This run uses the IHP SG13G2 PDK with a modified .lib file. The gates' delay, capacitance and power values were changed, so the results differ from those of the original IHP SG13G2. The other PDK files (.lef, .gds, wire RC) are unchanged.

==> config.mk <==
export PLATFORM = ihp-sg13g2
export DESIGN_NAME = clk_select_ctrl
export DESIGN_NICKNAME = d
export VERILOG_FILES = /design/src/rtl/clk_select_ctrl.sv
export SDC_FILE = /design/constraint.sdc
export NUM_CORES = 1
export LEC_CHECK = 0
export BUFFER_PORTS_ARGS = -buffer_cell sg13g2_buf_2
export CAP_MARGIN = 20
export CELL_PAD_IN_SITES_DETAIL_PLACEMENT = 1
export CELL_PAD_IN_SITES_GLOBAL_PLACEMENT = 1
export CORE_UTILIZATION = 36
export CTS_BUF_LIST = sg13g2_buf_4 sg13g2_buf_8 sg13g2_buf_16
export CTS_CLUSTER_DIAMETER = 40
export DETAILED_ROUTE_END_ITERATION = 10
export LIB_FILES = /design/modified/sg13g2_stdcell_typ_1p20V_25C.lib
export PLACE_DENSITY_LB_ADDON = 0.1
export SETUP_SLACK_MARGIN = 0.4
export SLEW_MARGIN = 5
export SYNTH_ARGS = -nofsm -noshare
export SYNTH_HDL_FRONTEND = slang
export SYNTH_SLANG_ARGS = --single-unit
==> constraint.sdc <==
create_clock -name clk -period 1 [get_ports clk]
set_clock_uncertainty 0.05 [all_clocks]
set_input_delay 0.25 -clock clk [delete_from_list [all_inputs] [get_ports clk]]
set_output_delay 0.25 -clock clk [all_outputs]
set_load 0.01 [all_outputs]
==> src/rtl/clk_select_ctrl.sv <==
// Glitch-free clock mux select sequencer: break-before-make switching between
// NUM_CLOCKS sample clocks with a guard interval and a settle interval.
module clk_select_ctrl #(
  parameter int NUM_CLOCKS    = 4,
  parameter int SEL_W         = 2,
  parameter int GUARD_CYCLES  = 64,
  parameter int SETTLE_CYCLES = 64
) (
  input  logic                  clk,
  input  logic                  rst,
  input  logic                  req_valid,
  input  logic [SEL_W-1:0]      req_sel,
  output logic                  req_ready,
  output logic [NUM_CLOCKS-1:0] clk_select,
  output logic [SEL_W-1:0]      cur_sel,
  output logic                  cur_valid,
  output logic                  busy,
  output logic                  done,
  output logic                  err
);

  localparam int CNT_MAX = (GUARD_CYCLES > SETTLE_CYCLES) ? GUARD_CYCLES : SETTLE_CYCLES;
  localparam int CNT_W   = (CNT_MAX > 1) ? $clog2(CNT_MAX) : 1;
  localparam logic [CNT_W-1:0] GUARD_LOAD  = CNT_W'(GUARD_CYCLES - 1);
  localparam logic [CNT_W-1:0] SETTLE_LOAD = CNT_W'(SETTLE_CYCLES - 1);

  typedef enum logic [1:0] {IDLE, DROP, MAKE, DONE} state_t;

  state_t           state;
  logic [CNT_W-1:0] cnt;
  logic [SEL_W-1:0] sel_q;
  logic             accept;
  logic             sel_bad;

  function automatic logic [NUM_CLOCKS-1:0] decode(input logic [SEL_W-1:0] s);
    return NUM_CLOCKS'(1) << s;
  endfunction

  assign req_ready = (state == IDLE) && !rst;
  assign accept    = req_valid && req_ready;
  assign sel_bad   = 32'(req_sel) >= 32'(NUM_CLOCKS);

  // cnt is loaded with (duration - 1) on entry, so a state ends on the cycle cnt reads zero
  always_ff @(posedge clk) begin
    if (rst) begin
      state      <= IDLE;
      cnt        <= '0;
      sel_q      <= '0;
      clk_select <= '0;
      cur_sel    <= '0;
      cur_valid  <= 1'b0;
      busy       <= 1'b0;
      done       <= 1'b0;
      err        <= 1'b0;
    end else begin
      done <= 1'b0;
      err  <= 1'b0;
      case (state)
        IDLE: begin
          cnt <= '0;
          if (accept) begin
            if (sel_bad) begin
              err <= 1'b1;
            end else begin
              sel_q <= req_sel;
              busy  <= 1'b1;
              if (cur_valid && (req_sel == cur_sel)) begin
                state   <= DONE;
                done    <= 1'b1;
                cur_sel <= req_sel;
              end else if (!cur_valid) begin
                // mux output already parked: no guard needed
                state      <= MAKE;
                cnt        <= SETTLE_LOAD;
                clk_select <= decode(req_sel);
              end else begin
                state      <= DROP;
                cnt        <= GUARD_LOAD;
                clk_select <= '0;
                cur_valid  <= 1'b0;
              end
            end
          end
        end
        DROP: begin
          if (cnt == '0) begin
            state      <= MAKE;
            cnt        <= SETTLE_LOAD;
            clk_select <= decode(sel_q);
          end else begin
            cnt <= cnt - 1'b1;
          end
        end
        MAKE: begin
          if (cnt == '0) begin
            state     <= DONE;
            cnt       <= '0;
            done      <= 1'b1;
            cur_sel   <= sel_q;
            cur_valid <= 1'b1;
          end else begin
            cnt <= cnt - 1'b1;
          end
        end
        DONE: begin
          state <= IDLE;
          cnt   <= '0;
          busy  <= 1'b0;
        end
        default: begin
          state <= IDLE;
          cnt   <= '0;
          busy  <= 1'b0;
        end
      endcase
    end
  end

  // The mux must never see two selects at once or a direct hop between clocks
  a_onehot0: assert property (@(posedge clk) $onehot0(clk_select));
  a_no_hop: assert property (@(posedge clk) disable iff (rst)
    ((clk_select != '0) && ($past(clk_select) != '0)) |-> (clk_select == $past(clk_select)));

endmodule

==> ihp-sg13g2_excerpts/config.mk <==
# Some lines of ihp-sg13g2/config.mk
# The design's config.mk overrides what is set with ?=.
export DONT_USE_CELLS += \
sg13g2_lgcp_1 \
sg13g2_sighold \
sg13g2_slgcp_1 \
sg13g2_dfrbp_2
export IO_PLACER_V ?= Metal2
export IO_PLACER_H ?= Metal3
export MIN_ROUTING_LAYER    ?= Metal2
export MAX_ROUTING_LAYER    ?= Metal5
==> ihp-sg13g2_excerpts/tech.lef <==
# Some lines of ihp-sg13g2/lef/sg13g2_tech.lef
LAYER Metal1
  TYPE ROUTING ;
  DIRECTION HORIZONTAL ;
  PITCH 0.42 ;
  WIDTH 0.16 ;
END Metal1
LAYER Metal2
  TYPE ROUTING ;
  DIRECTION VERTICAL ;
  PITCH 0.48 ;
  WIDTH 0.20 ;
END Metal2
LAYER Metal3
  TYPE ROUTING ;
  DIRECTION HORIZONTAL ;
  PITCH 0.42 ;
  WIDTH 0.20 ;
END Metal3
LAYER Metal4
  TYPE ROUTING ;
  DIRECTION VERTICAL ;
  PITCH 0.48 ;
  WIDTH 0.20 ;
END Metal4
LAYER Metal5
  TYPE ROUTING ;
  DIRECTION HORIZONTAL ;
  PITCH 0.42 ;
  WIDTH 0.20 ;
END Metal5
# Some lines of ihp-sg13g2/lef/sg13g2_stdcell.lef
SITE CoreSite
  CLASS CORE ;
  SIZE 0.48 BY 3.78 ;
END CoreSite
==> ihp-sg13g2_excerpts/setRC.tcl <==
# Some lines of ihp-sg13g2/setRC.tcl
# kohm/um and pF/um, for estimates until the routed wires are extracted.
set_layer_rc -layer Metal2 -resistance 2.53519E-03 -capacitance 1.69121E-04
set_layer_rc -layer Metal3 -resistance 1.54329E-03 -capacitance 1.82832E-04
set_layer_rc -layer Metal4 -resistance 6.31424E-04 -capacitance 1.66454E-04
set_layer_rc -layer Metal5 -resistance 6.84051E-04 -capacitance 8.57431E-05
set_wire_rc -signal -resistance 2.07259E-03 -capacitance 1.73072E-04
set_wire_rc -clock -resistance 2.48603E-03 -capacitance 1.44812E-04
==> ihp-sg13g2_excerpts/modified/cells.lib <==
/* modified .lib: these are not the original PDK's values */
/* An excerpt, not the whole library; the values are the modified ones that the flow read. Cells:
   for some kinds of gate, the type with the most total area after synthesis. It also covers part of
   the worst setup path after layout. Some of that path's arcs have their delay table, with only the
   index points near the path's slews and loads. Where several tables fit an arc's edges, the
   slowest sets its delay; tables that set no delay on this path are left out. The other tables are
   samples, cut to their first index points. Everything else is left out. */
/* /design/modified/sg13g2_stdcell_typ_1p20V_25C.lib (modified) */
library (sg13g2_stdcell_typ_1p20V_25C) {
  delay_model : table_lookup;
  capacitive_load_unit (1,pf);
  leakage_power_unit : "1pW";
  time_unit : "1ns";
  voltage_unit : "1V";
  nom_voltage : 1.2;
  power_lut_template (POWER_7x7ds1) {
    variable_1 : input_transition_time;
    variable_2 : total_output_net_capacitance;
  }
  lu_table_template (TIMING_DELAY_7x7ds1) {
    variable_1 : input_net_transition;
    variable_2 : total_output_net_capacitance;
  }
  power_lut_template (passive_POWER_7x1ds1) {
    variable_1 : input_transition_time;
  }
  cell (sg13g2_a21oi_1) {
    area : 9.072;
    cell_leakage_power : 151.11;
    pin (Y) {
      direction : "output";
      function : "!((A1*A2)+B1)";
      max_capacitance : 0.3;
      timing () {
        related_pin : "A1";
        timing_sense : negative_unate;
        timing_type : combinational;
        cell_rise (TIMING_DELAY_7x7ds1) {
          index_1 ("0.0186, 0.0966, 0.174");
          index_2 ("0.001, 0.0234");
          values ( \
            "0.0398737, 0.151898", \
            "0.0617506, 0.179488", \
            "0.0737261, 0.202684" \
          );
        }
      }
      internal_power () {
        related_pin : "B1";
        rise_power (POWER_7x7ds1) {
          index_1 ("0.0186, 0.0966, 0.174");
          index_2 ("0.001, 0.0234, 0.039");
          values ( \
            "0.00414499, 0.004972, 0.00489571", \
            "0.00403512, 0.00451202, 0.00460079", \
            "0.00431975, 0.00437053, 0.00448051" \
          );
        }
      }
    }
    pin (A1) {
      direction : "input";
      capacitance : 0.00295364;
    }
    pin (A2) {
      direction : "input";
      capacitance : 0.0029885;
    }
    pin (B1) {
      direction : "input";
      capacitance : 0.00282072;
    }
  }
  cell (sg13g2_and2_1) {
    area : 9.072;
    cell_leakage_power : 177.517;
    pin (X) {
      direction : "output";
      function : "(A*B)";
      max_capacitance : 0.3;
    }
    pin (A) {
      direction : "input";
      capacitance : 0.00251713;
    }
    pin (B) {
      direction : "input";
      capacitance : 0.00251076;
    }
  }
  cell (sg13g2_and2_2) {
    area : 10.8864;
    pin (X) {
      direction : "output";
      function : "(A*B)";
      max_capacitance : 0.6;
      timing () {
        related_pin : "B";
        timing_sense : positive_unate;
        timing_type : combinational;
        cell_rise (TIMING_DELAY_7x7ds1) {
          index_1 ("0.0966, 0.174");
          index_2 ("0.001, 0.0468");
          values ( \
            "0.118786, 0.196543", \
            "0.143162, 0.222656" \
          );
        }
      }
    }
    pin (A) {
      direction : "input";
      capacitance : 0.00251325;
    }
    pin (B) {
      direction : "input";
      capacitance : 0.00252769;
    }
  }
  cell (sg13g2_buf_2) {
    area : 9.072;
    cell_leakage_power : 219.669;
    pin (X) {
      direction : "output";
      function : "A";
      max_capacitance : 0.6;
    }
    pin (A) {
      direction : "input";
      capacitance : 0.00314311;
    }
  }
  cell (sg13g2_buf_8) {
    area : 23.5872;
    pin (X) {
      direction : "output";
      function : "A";
      max_capacitance : 2.4;
      timing () {
        related_pin : "A";
        timing_sense : positive_unate;
        timing_type : combinational;
        cell_rise (TIMING_DELAY_7x7ds1) {
          index_1 ("0.0186, 0.0966");
          index_2 ("0.001, 0.1872");
          values ( \
            "0.049166, 0.113266", \
            "0.0824371, 0.147572" \
          );
        }
      }
    }
    pin (A) {
      direction : "input";
      capacitance : 0.0102789;
    }
  }
  cell (sg13g2_dfrbpq_1) {
    area : 48.9888;
    cell_leakage_power : 653.46;
    pin (Q) {
      direction : "output";
      function : "IQ";
      max_capacitance : 0.3;
    }
    pin (CLK) {
      direction : "input";
      capacitance : 0.00382216;
      internal_power () {
        rise_power (passive_POWER_7x1ds1) {
          index_1 ("0.0186, 0.0966, 0.174");
          values ( \
            "0.0148027, 0.0142851, 0.0143204" \
          );
        }
      }
    }
    pin (D) {
      direction : "input";
      capacitance : 0.00195908;
    }
    pin (RESET_B) {
      direction : "input";
      capacitance : 0.00701959;
    }
    ff (IQ,IQN) {
      clear : "RESET_B'";
      clocked_on : "CLK";
      next_state : "D";
    }
  }
  cell (sg13g2_dfrbpq_2) {
    area : 50.8032;
    pin (Q) {
      direction : "output";
      function : "IQ";
      max_capacitance : 0.6;
      timing () {
        related_pin : "CLK";
        timing_sense : non_unate;
        timing_type : rising_edge;
        cell_fall (TIMING_DELAY_7x7ds1) {
          index_1 ("0.0186, 0.0966, 0.174");
          index_2 ("0.001, 0.0468");
          values ( \
            "0.151784, 0.208544", \
            "0.185979, 0.242673", \
            "0.209016, 0.265705" \
          );
        }
      }
    }
    pin (CLK) {
      direction : "input";
      capacitance : 0.0038351;
    }
    pin (D) {
      direction : "input";
      capacitance : 0.00196413;
    }
    pin (RESET_B) {
      direction : "input";
      capacitance : 0.00708039;
    }
    ff (IQ,IQN) {
      clear : "RESET_B'";
      clocked_on : "CLK";
      next_state : "D";
    }
  }
  cell (sg13g2_inv_1) {
    area : 5.4432;
    cell_leakage_power : 65.5233;
    pin (Y) {
      direction : "output";
      function : "!(A)";
      max_capacitance : 0.3;
      timing () {
        related_pin : "A";
        timing_sense : negative_unate;
        timing_type : combinational;
        cell_rise (TIMING_DELAY_7x7ds1) {
          index_1 ("0.0186, 0.0966, 0.174");
          index_2 ("0.001, 0.0234, 0.039");
          values ( \
            "0.0172743, 0.0713134, 0.107635", \
            "0.0334601, 0.106998, 0.144767", \
            "0.0415458, 0.135265, 0.177439" \
          );
        }
      }
    }
    pin (A) {
      direction : "input";
      capacitance : 0.00398576;
    }
  }
  cell (sg13g2_mux2_1) {
    area : 18.144;
    cell_leakage_power : 241.412;
    pin (X) {
      direction : "output";
      function : "(!S*A0)+(S*A1)";
      max_capacitance : 0.3;
      timing () {
        related_pin : "S";
        timing_sense : negative_unate;
        timing_type : combinational;
        when : "(A0 * !A1)";
        cell_fall (TIMING_DELAY_7x7ds1) {
          index_1 ("0.0186, 0.0966");
          index_2 ("0.001, 0.0234");
          values ( \
            "0.119202, 0.176028", \
            "0.147913, 0.204677" \
          );
        }
      }
      internal_power () {
        related_pin : "S";
        rise_power (POWER_7x7ds1) {
          index_1 ("0.0186, 0.0966");
          index_2 ("0.001, 0.0234");
          values ( \
            "0.0108921, 0.0113488", \
            "0.0107825, 0.0112161" \
          );
        }
      }
    }
    pin (A0) {
      direction : "input";
      capacitance : 0.00319763;
    }
    pin (A1) {
      direction : "input";
      capacitance : 0.0033173;
    }
    pin (S) {
      direction : "input";
      capacitance : 0.00580786;
    }
  }
  cell (sg13g2_nand2_1) {
    area : 7.2576;
    cell_leakage_power : 72.3086;
    pin (Y) {
      direction : "output";
      function : "!(A*B)";
      max_capacitance : 0.3;
      timing () {
        related_pin : "A";
        timing_sense : negative_unate;
        timing_type : combinational;
        cell_rise (TIMING_DELAY_7x7ds1) {
          index_1 ("0.0186, 0.0966");
          index_2 ("0.001, 0.0234, 0.039");
          values ( \
            "0.0238539, 0.0912033, 0.136601", \
            "0.0458909, 0.135989, 0.183006" \
          );
        }
      }
    }
    pin (A) {
      direction : "input";
      capacitance : 0.00331882;
    }
    pin (B) {
      direction : "input";
      capacitance : 0.00342484;
    }
  }
  cell (sg13g2_nor2b_1) {
    area : 9.072;
    cell_leakage_power : 108.114;
    pin (Y) {
      direction : "output";
      function : "!(A+!B_N)";
      max_capacitance : 0.3;
    }
    pin (A) {
      direction : "input";
      capacitance : 0.00304042;
    }
    pin (B_N) {
      direction : "input";
      capacitance : 0.00235657;
    }
  }
  cell (sg13g2_nor3_2) {
    area : 16.3296;
    pin (Y) {
      direction : "output";
      function : "!(A+B+C)";
      max_capacitance : 0.6;
      timing () {
        related_pin : "C";
        timing_sense : negative_unate;
        timing_type : combinational;
        cell_rise (TIMING_DELAY_7x7ds1) {
          index_1 ("0.0186, 0.0966");
          index_2 ("0.001, 0.0468");
          values ( \
            "0.0486128, 0.266202", \
            "0.0730038, 0.296981" \
          );
        }
      }
    }
    pin (A) {
      direction : "input";
      capacitance : 0.00599008;
    }
    pin (B) {
      direction : "input";
      capacitance : 0.00598187;
    }
    pin (C) {
      direction : "input";
      capacitance : 0.00579472;
    }
  }
  cell (sg13g2_nor4_2) {
    area : 21.7728;
    pin (Y) {
      direction : "output";
      function : "!(A+B+C+D)";
      max_capacitance : 0.6;
      timing () {
        related_pin : "A";
        timing_sense : negative_unate;
        timing_type : combinational;
        cell_rise (TIMING_DELAY_7x7ds1) {
          index_1 ("0.0186, 0.0966");
          index_2 ("0.001, 0.0468");
          values ( \
            "0.116764, 0.40542", \
            "0.143493, 0.432726" \
          );
        }
      }
    }
    pin (A) {
      direction : "input";
      capacitance : 0.00598924;
    }
    pin (B) {
      direction : "input";
      capacitance : 0.00594585;
    }
    pin (C) {
      direction : "input";
      capacitance : 0.00589894;
    }
    pin (D) {
      direction : "input";
      capacitance : 0.00575533;
    }
  }
  cell (sg13g2_o21ai_1) {
    area : 9.072;
    cell_leakage_power : 93.7136;
    pin (Y) {
      direction : "output";
      function : "!((A1+A2)*B1)";
      max_capacitance : 0.3;
      timing () {
        related_pin : "A1";
        timing_sense : negative_unate;
        timing_type : combinational;
        cell_rise (TIMING_DELAY_7x7ds1) {
          index_1 ("0.0186, 0.0966, 0.174");
          index_2 ("0.001, 0.0234, 0.039");
          values ( \
            "0.0447838, 0.14983, 0.221759", \
            "0.0638834, 0.171541, 0.24366", \
            "0.0763023, 0.190123, 0.262505" \
          );
        }
      }
    }
    pin (A1) {
      direction : "input";
      capacitance : 0.00370871;
    }
    pin (A2) {
      direction : "input";
      capacitance : 0.00367466;
    }
    pin (B1) {
      direction : "input";
      capacitance : 0.00353059;
    }
  }
  cell (sg13g2_or4_1) {
    area : 14.5152;
    cell_leakage_power : 114.18;
    pin (X) {
      direction : "output";
      function : "(A+B+C+D)";
      max_capacitance : 0.3;
      timing () {
        related_pin : "A";
        timing_sense : positive_unate;
        timing_type : combinational;
        cell_rise (TIMING_DELAY_7x7ds1) {
          index_1 ("0.0186, 0.0966");
          index_2 ("0.001, 0.0234");
          values ( \
            "0.055391, 0.112497", \
            "0.0907166, 0.147697" \
          );
        }
      }
    }
    pin (A) {
      direction : "input";
      capacitance : 0.00336421;
    }
    pin (B) {
      direction : "input";
      capacitance : 0.0032463;
    }
    pin (C) {
      direction : "input";
      capacitance : 0.00320371;
    }
    pin (D) {
      direction : "input";
      capacitance : 0.00309698;
    }
  }
  cell (sg13g2_tiehi) {
    area : 7.2576;
    cell_leakage_power : 49.9368;
    pin (L_HI) {
      direction : "output";
      function : "1";
    }
  }
  cell (sg13g2_xor2_1) {
    area : 14.5152;
    cell_leakage_power : 188.513;
    pin (X) {
      direction : "output";
      function : "(A^B)";
      max_capacitance : 0.3;
      timing () {
        related_pin : "A";
        timing_sense : non_unate;
        timing_type : combinational;
        cell_rise (TIMING_DELAY_7x7ds1) {
          index_1 ("0.0186, 0.0966");
          index_2 ("0.001, 0.0234");
          values ( \
            "0.0364102, 0.118214", \
            "0.0541506, 0.138736" \
          );
        }
      }
    }
    pin (A) {
      direction : "input";
      capacitance : 0.00677942;
    }
    pin (B) {
      direction : "input";
      capacitance : 0.00606002;
    }
  }
}
Results with the modified .lib:
# --- Word-level counts from Yosys, hierarchy flattened ---
# Cells that the tools add are included.
word_totals:
  output_inout_bits: 11
  reg_bits: 19
  elab_cells: 65
  inputBits: 5
op_classes:
  addsub: 1
  n_shift: 2
  mux: 30
  reduce_logical: 15
  eq_ne: 9
ops:
  columns: ["cell", "n"]
  rows:
  - ["$mux 6", 4]
  - ["$pmux 6 s4", 1]
  - ["$mux 2", 8]
  - ["$mux 4", 4]
  - ["$reduce_and 4->1", 3]
  - ["$ne 2x2->1 const B", 4]
  - ["$pmux 2 s4", 1]
  - ["$pmux 4 s2", 1]
  - ["$shl 1x2->4 const A", 2]
  - ["$mux 1", 7]
  - ["$logic_not 6->1", 1]
  - ["$pmux 1 s2", 3]
  - ["$reduce_bool 2->1", 3]
  - ["$sub 6x1->6 const B", 1]
  - ["$eq 2x2->1 const B", 2]
  - ["$pmux 2 s2", 1]
  - ["$reduce_and 2->1", 2]
  - ["$logic_and 1x1->1", 3]
  - ["$reduce_and 3->1", 1]
  - ["$eq 2x1->1 const B", 1]
  - ["$eq 2x2->1", 1]
  - ["$logic_not 2->1", 1]
  - ["$ne 2x1->1 const B", 1]
  - ["$logic_not 1->1", 1]

# --- Depth between registers and ports, before layout ---
logic_depth:
  depth_word: 5
  ltp_mapped: 5
  ltp_nobuf: 4

# --- Worst setup path after synthesis ---
# No wires, ideal clock.
synth_timing:
  kind: "reg-to-reg"
  from: "register state[0]"
  to: "register clk_select[0]"
  path_buffers: 1
  path_stages_with_launch: 6
  setup_slack_ns: 0.019
  setup_ns: 0.107
  arrival_time_ns: 0.824
  t_required_ns: 0.843
  synth_period_minus_slack_ns: 0.981
  path_cell_list: "dfrbpq_1 nor3_2 and2_1 buf_2 a22oi_1 mux2_1"
synth_between:
  elab_chain_cells: 5
  word_cells_on_any_way: 10
  cone_classes: "eq/ne: 4; mux: 1; reduce/logical: 5"
synth_lines:
  columns: ["item", "line", "rtl"]
  rows:
  - ["start: declaration", "29", "state_t state;"]
  - ["start signal: assignment", "46", "state <= IDLE;"]
  - ["start signal: assignment", "68", "state <= DONE;"]
  - ["start signal: assignment", "73", "state <= MAKE;"]
  - ["$logic_not 2->1", "39", "assign req_ready = (state == IDLE) && !rst;"]
  - ["$logic_and 1x1->1", "39", null]
  - ["net req_ready", "13", "output logic req_ready,"]
  - ["$logic_and 1x1->1", "40", "assign accept = req_valid && req_ready;"]
  - ["$ne 2x2->1 (no line)", null, null]
  - ["$reduce_and 4->1 (no line)", null, null]
  - ["end signal: assignment", "75", "clk_select <= decode(req_sel);"]
  - ["end signal: assignment", "89", "clk_select <= decode(sel_q);"]
  - ["end: declaration", "14", "output logic [NUM_CLOCKS-1:0] clk_select,"]
# The timed path passes the listed nets, and every way through them passes these cells.
# A chain may end at the register's enable or synchronous reset.

# --- Worst setup path in the final report ---
layout_timing:
  from: "register cnt[1]"
  to: "register state[0]"
layout_between:
  elab_chain_cells: 3
  word_cells_on_any_way: 4
  cone_classes: "eq/ne: 2; reduce/logical: 2"
layout_lines:
  columns: ["item", "line", "rtl"]
  rows:
  - ["start: declaration", "30", "logic [CNT_W-1:0] cnt;"]
  - ["start signal: assignment", "91", "cnt <= cnt - 1'b1;"]
  - ["start signal: assignment", "102", "cnt <= cnt - 1'b1;"]
  - ["$logic_not 6->1 *", "86, 95", null]
  - ["$ne 2x2->1 (no line)", null, null]
  - ["$reduce_and 3->1 (no line) *", null, null]
  - ["end signal: assignment", "87", "state <= MAKE;"]
  - ["end signal: assignment", "96", "state <= DONE;"]
  - ["end signal: assignment", "106", "state <= IDLE;"]
# Mark *: on every way between the ends. The rest lies on a longest branch, timed or not.

# --- Cells and area after synthesis, for the excerpt's cell types ---
synth_cells_by_type:
  columns: ["lib_cell", "n", "area_um2"]
  rows:
  - ["dfrbpq_1", 19, 930.8]
  - ["mux2_1", 9, 163.3]
  - ["a21oi_1", 17, 154.2]
  - ["o21ai_1", 11, 99.8]
  - ["nor2b_1", 10, 90.7]
  - ["nand2_1", 6, 43.5]
  - ["or4_1", 3, 43.5]
  - ["xor2_1", 3, 43.5]
  - ["and2_1", 4, 36.3]
  - ["buf_2", 3, 27.2]
  - ["inv_1", 5, 27.2]
  - ["nor4_2", 1, 21.8]
  - ["nor3_2", 1, 16.3]
  - ["tiehi", 1, 7.3]
  - ["types not in the excerpt (13)", 27, 272.1]
  - ["all cells", 120, 1977.6]

# --- Worst setup path after layout, arc by arc ---
# With extracted wires. A load is pins plus wire; the timer also models wire resistance, so a delay can differ from the table's value at that load.
layout_path_start:
  kind: "reg-to-reg"
  launch_clk_at_ns: 0.1660
layout_arcs:
  columns: ["lib_cell", "arc", "edge_in_out", "wire_delay_in_ns", "in_slew_ns", "fanout", "output_load_pF", "cell_delay_ns", "out_arrival_ns"]
  rows:
  - ["dfrbpq_2", "CLK -> Q", "rise -> fall", 0.0000, 0.0363, 2, 0.0163, 0.1784, 0.3444]
  - ["nor4_2", "A -> Y", "fall -> rise", 0.0004, 0.0345, 2, 0.0092, 0.1736, 0.5184]
  - ["and2_2", "B -> X", "rise -> rise", 0.0001, 0.1436, 4, 0.0323, 0.1871, 0.7056]
  - ["buf_8", "A -> X", "rise -> rise", 0.0007, 0.0817, 3, 0.0245, 0.0842, 0.7905]
  - ["mux2_1", "S -> X", "rise -> fall", 0.0004, 0.0246, 1, 0.0066, 0.1355, 0.9264]
  - ["nor3_2", "C -> Y", "fall -> rise", 0.0000, 0.0382, 1, 0.0027, 0.0628, 0.9892]
layout_path_end:
  arrival_time_ns: 0.9892
  t_required_ns: 1.0108
  setup_slack_ns: 0.0216

Results with the modified .lib:
==> reports/metrics.yaml <==
die_x_um: 109.1
timing.final.crit_share_pct: 97.84
port_buffers: 14
cts_max_level: 2
synth_area_leaders: "dfrbpq_1 47%, mux2_1 8.3%, a21oi_1 7.8%, o21ai_1 5.0%, nor2b_1 4.6%"
numCtsBuffers: 5
hp-class: "in2reg"
leakage_uw: 0.1425
drc: 0
tap_cells: 0
initial_core_util_pct: 37.50
start_kind: "flip-flop"
tightest_slew_ps: 178.3
hpwl_mm: 3.117
synth_top_area_share_pct: 47.07
yosysUniqueCellTypes: 27
dr.pass1.iters: 4
finalSetupViolCount: 0
clk_transition_reported_paths_ps: 40
grt_max_degree: 9
drt_iter0_drc: 32
via_count: 1050
cp.arrival_ps: 990
r2r_end: "state[0]"
die_h_um: 109.1
metal4_usage_pct: 0
worstSetupPathType: "reg2reg"
layout_min_cycle_time_ps: 978.4
cp-end-kind: "flip-flop"
drv_slew: 0
cts_sinks: 19
hold_viol_final: 0
status: "completed"
synth-warning-count: 1
min_path_cells: 3
grt_pass1_vias: 1139
rsz0062_at_grt: "true"
finalPower_uw: 4205
synth_area_leader_cell: "dfrbpq_1"
grt_pass1_wl_mm: 6.984
boundaryPins: 16
cap_violations: 0
worstHoldStart: "req_valid"
synthCells: 120
dieArea_um2: 11910
antenna_found_initial: 0
layout.nets: 200
min_to: "state[1]"
ys_seq_elements: 19
cp.required_ps: 1010
drive_above_1_share_pct: 27.18
metal2_usage_pct: 14.23
holdWs_ps: 221.2
via_per_inst: 5.385
avgSynthCellArea_um2: 16.48
fillers: 366
clockBufferDepth: 2
cts_tree: "built"
grtUsagemetal3_pct: 7.932
critical_path.max_fanout: 4
synth.yosys.seq_area_share_pct: 47.07
gr-total-overflow: 0
core-area_um2: 5274
syn_area_um2: 1978
ant_nets: 0
diodes: 0
timing.fmax_mhz: 1022
grt_usage_pct: 5.328
slew_headroom_pct: 92.89
totalWireLength_mm: 4.348
r2r_slack_ps: 20
reg2regPathDepth: 5
p_per_area_nw_per_um2: 1499
clock_latency_ps: 170
drv_fanout: 0
irDropWorstVdd_mv: 7.929
root_buffer: "buf_4"
num_rows: 19
grt_busiest_layer: "Metal2"
area_growth_pct: 41.83
r2r_start: "cnt[1]"
place.gp.congestion: 0.4712
wl_per_cell_um: 22.30
==> cell usage after synthesis <==
| library cell | number |
|---|---|
| or2_1 | 1 |
| a22oi_1 | 2 |
| nand4_1 | 2 |
| xnor2_1 | 2 |
| inv_1 | 5 |
| a21o_1 | 1 |
| tielo | 1 |
| or4_1 | 3 |
| nand2_1 | 6 |
| mux2_1 | 9 |
| nand3_1 | 2 |
| dfrbpq_1 | 19 |
| buf_2 | 3 |
| a21oi_1 | 17 |
| nor3_2 | 1 |
| nor4_2 | 1 |
| xor2_1 | 3 |
| nor2b_1 | 10 |
| buf_1 | 3 |
| tiehi | 1 |
| o21ai_1 | 11 |
| and2_1 | 4 |
| nor2_1 | 1 |
| nand3b_1 | 2 |
| nor3_1 | 4 |
| nand2b_1 | 4 |
| or3_1 | 2 |
==> critical path: stages (launching register included) <==
cell,delay (ps)
dfrbpq_2,180
nor4_2,170
and2_2,190
buf_8,80
mux2_1,140
nor3_2,60
==> metal layers <==
metal   wire, µm  vias to the layer above
Metal1         -                      567
Metal2      2466                      465
Metal3      1811                       18
Metal4        70                        0
Metal5         0                        -
==> state kept, by name, indices dropped and copies added, names as in the netlist <==
name,count
cnt,6
clk_select,4
cur_sel,2
sel_q,2
state,2
busy,1
cur_valid,1
done,1
==> kinds of logic (layout without fill, tap and decap cells) <==
| kind of cell | count (synthesis) | in the layout | share of synthesized area (%) |
|---|---|---|---|
| DFF | 19 | 19 | 47.07 |
| and+or+nand+nor | 43 | 43 | 21.84 |
| other | 2 | 20 | 0.7340 |
| muxes | 9 | 9 | 8.257 |
| buffers and inverters | 11 | 68 | 3.853 |
| xor gates and xnor gates | 5 | 5 | 3.670 |
| AOI/OAI and AO/OA | 31 | 31 | 14.58 |
==> what timing repair did <==
item	in CTS	in global routing
gates cloned	0	0
pin swaps	8	13
setup buffers	12	4
resized for setup	19	14
hold buffers	0	0
endpoints found under the setup margin	29	29
==> power breakdown <==
part | internal, µW | switching, µW
Combinational | 1170 | 684
Clock | 275 | 220
Sequential | 1740 | 112
==> worst max path at each step <==
stage	start	cells after the start	to	slack, ps
final	cnt[1]	5	state[0]	20
after floorplan	rst	5	clk_select[0]	20
after global routing	cnt[1]	5	clk_select[2]	-50
after global placement	req_sel[0]	6	clk_select[3]	-40
after detailed placement	req_sel[0]	6	clk_select[3]	-50
after CTS	cnt[1]	5	clk_select[3]	30
==> per-stage QoR <==
stage	utilization, %	setup slack, ps	std cells	cell area [µm²]	setup TNS (ps)
global route	53.18	-51.81	195	2805	-353.2
detailed placement	45.72	-50.22	172	2411	-227.4
floorplan	-	23.25	138	2125	0
CTS	50.36	28.63	191	2656	0
finish	53.18	21.56	195	2805	0
global placement	45.72	-37.56	172	2411	-150.3
==> cell type report <==
| type | count | area, µm² | share of cell area (%) |
|---|---|---|---|
| clock buffers | 5 | 72.58 | 2.587 |
| clock inverters | 2 | 10.89 | 0.3881 |
| repair buffers | 56 | 593.3 | 21.15 |
| tie cells | 20 | 145.2 | 5.175 |
| inverters | 5 | 27.22 | 0.9702 |
| flip-flops and latches | 19 | 943.5 | 33.64 |
| multi-input cells | 88 | 1012 | 36.09 |
==> placed cells by master, fill, tap and decap left out, drive strengths merged, types with 2 or more instances in the layout <==
cell type	synthesis	layout
mux2	9	9
a22oi	2	2
dfrbpq	19	19
nand2b	4	4
or4	3	3
o21ai	11	11
nand3b	2	2
or3	2	2
xor2	3	3
nand3	2	2
nand2	6	6
nor2b	10	10
nor3	5	5
nand4	2	2
a21oi	17	17
xnor2	2	2
inv	5	7
tiehi	1	19
buf	6	61
and2	4	4
(Power assumes the default switching activity.)
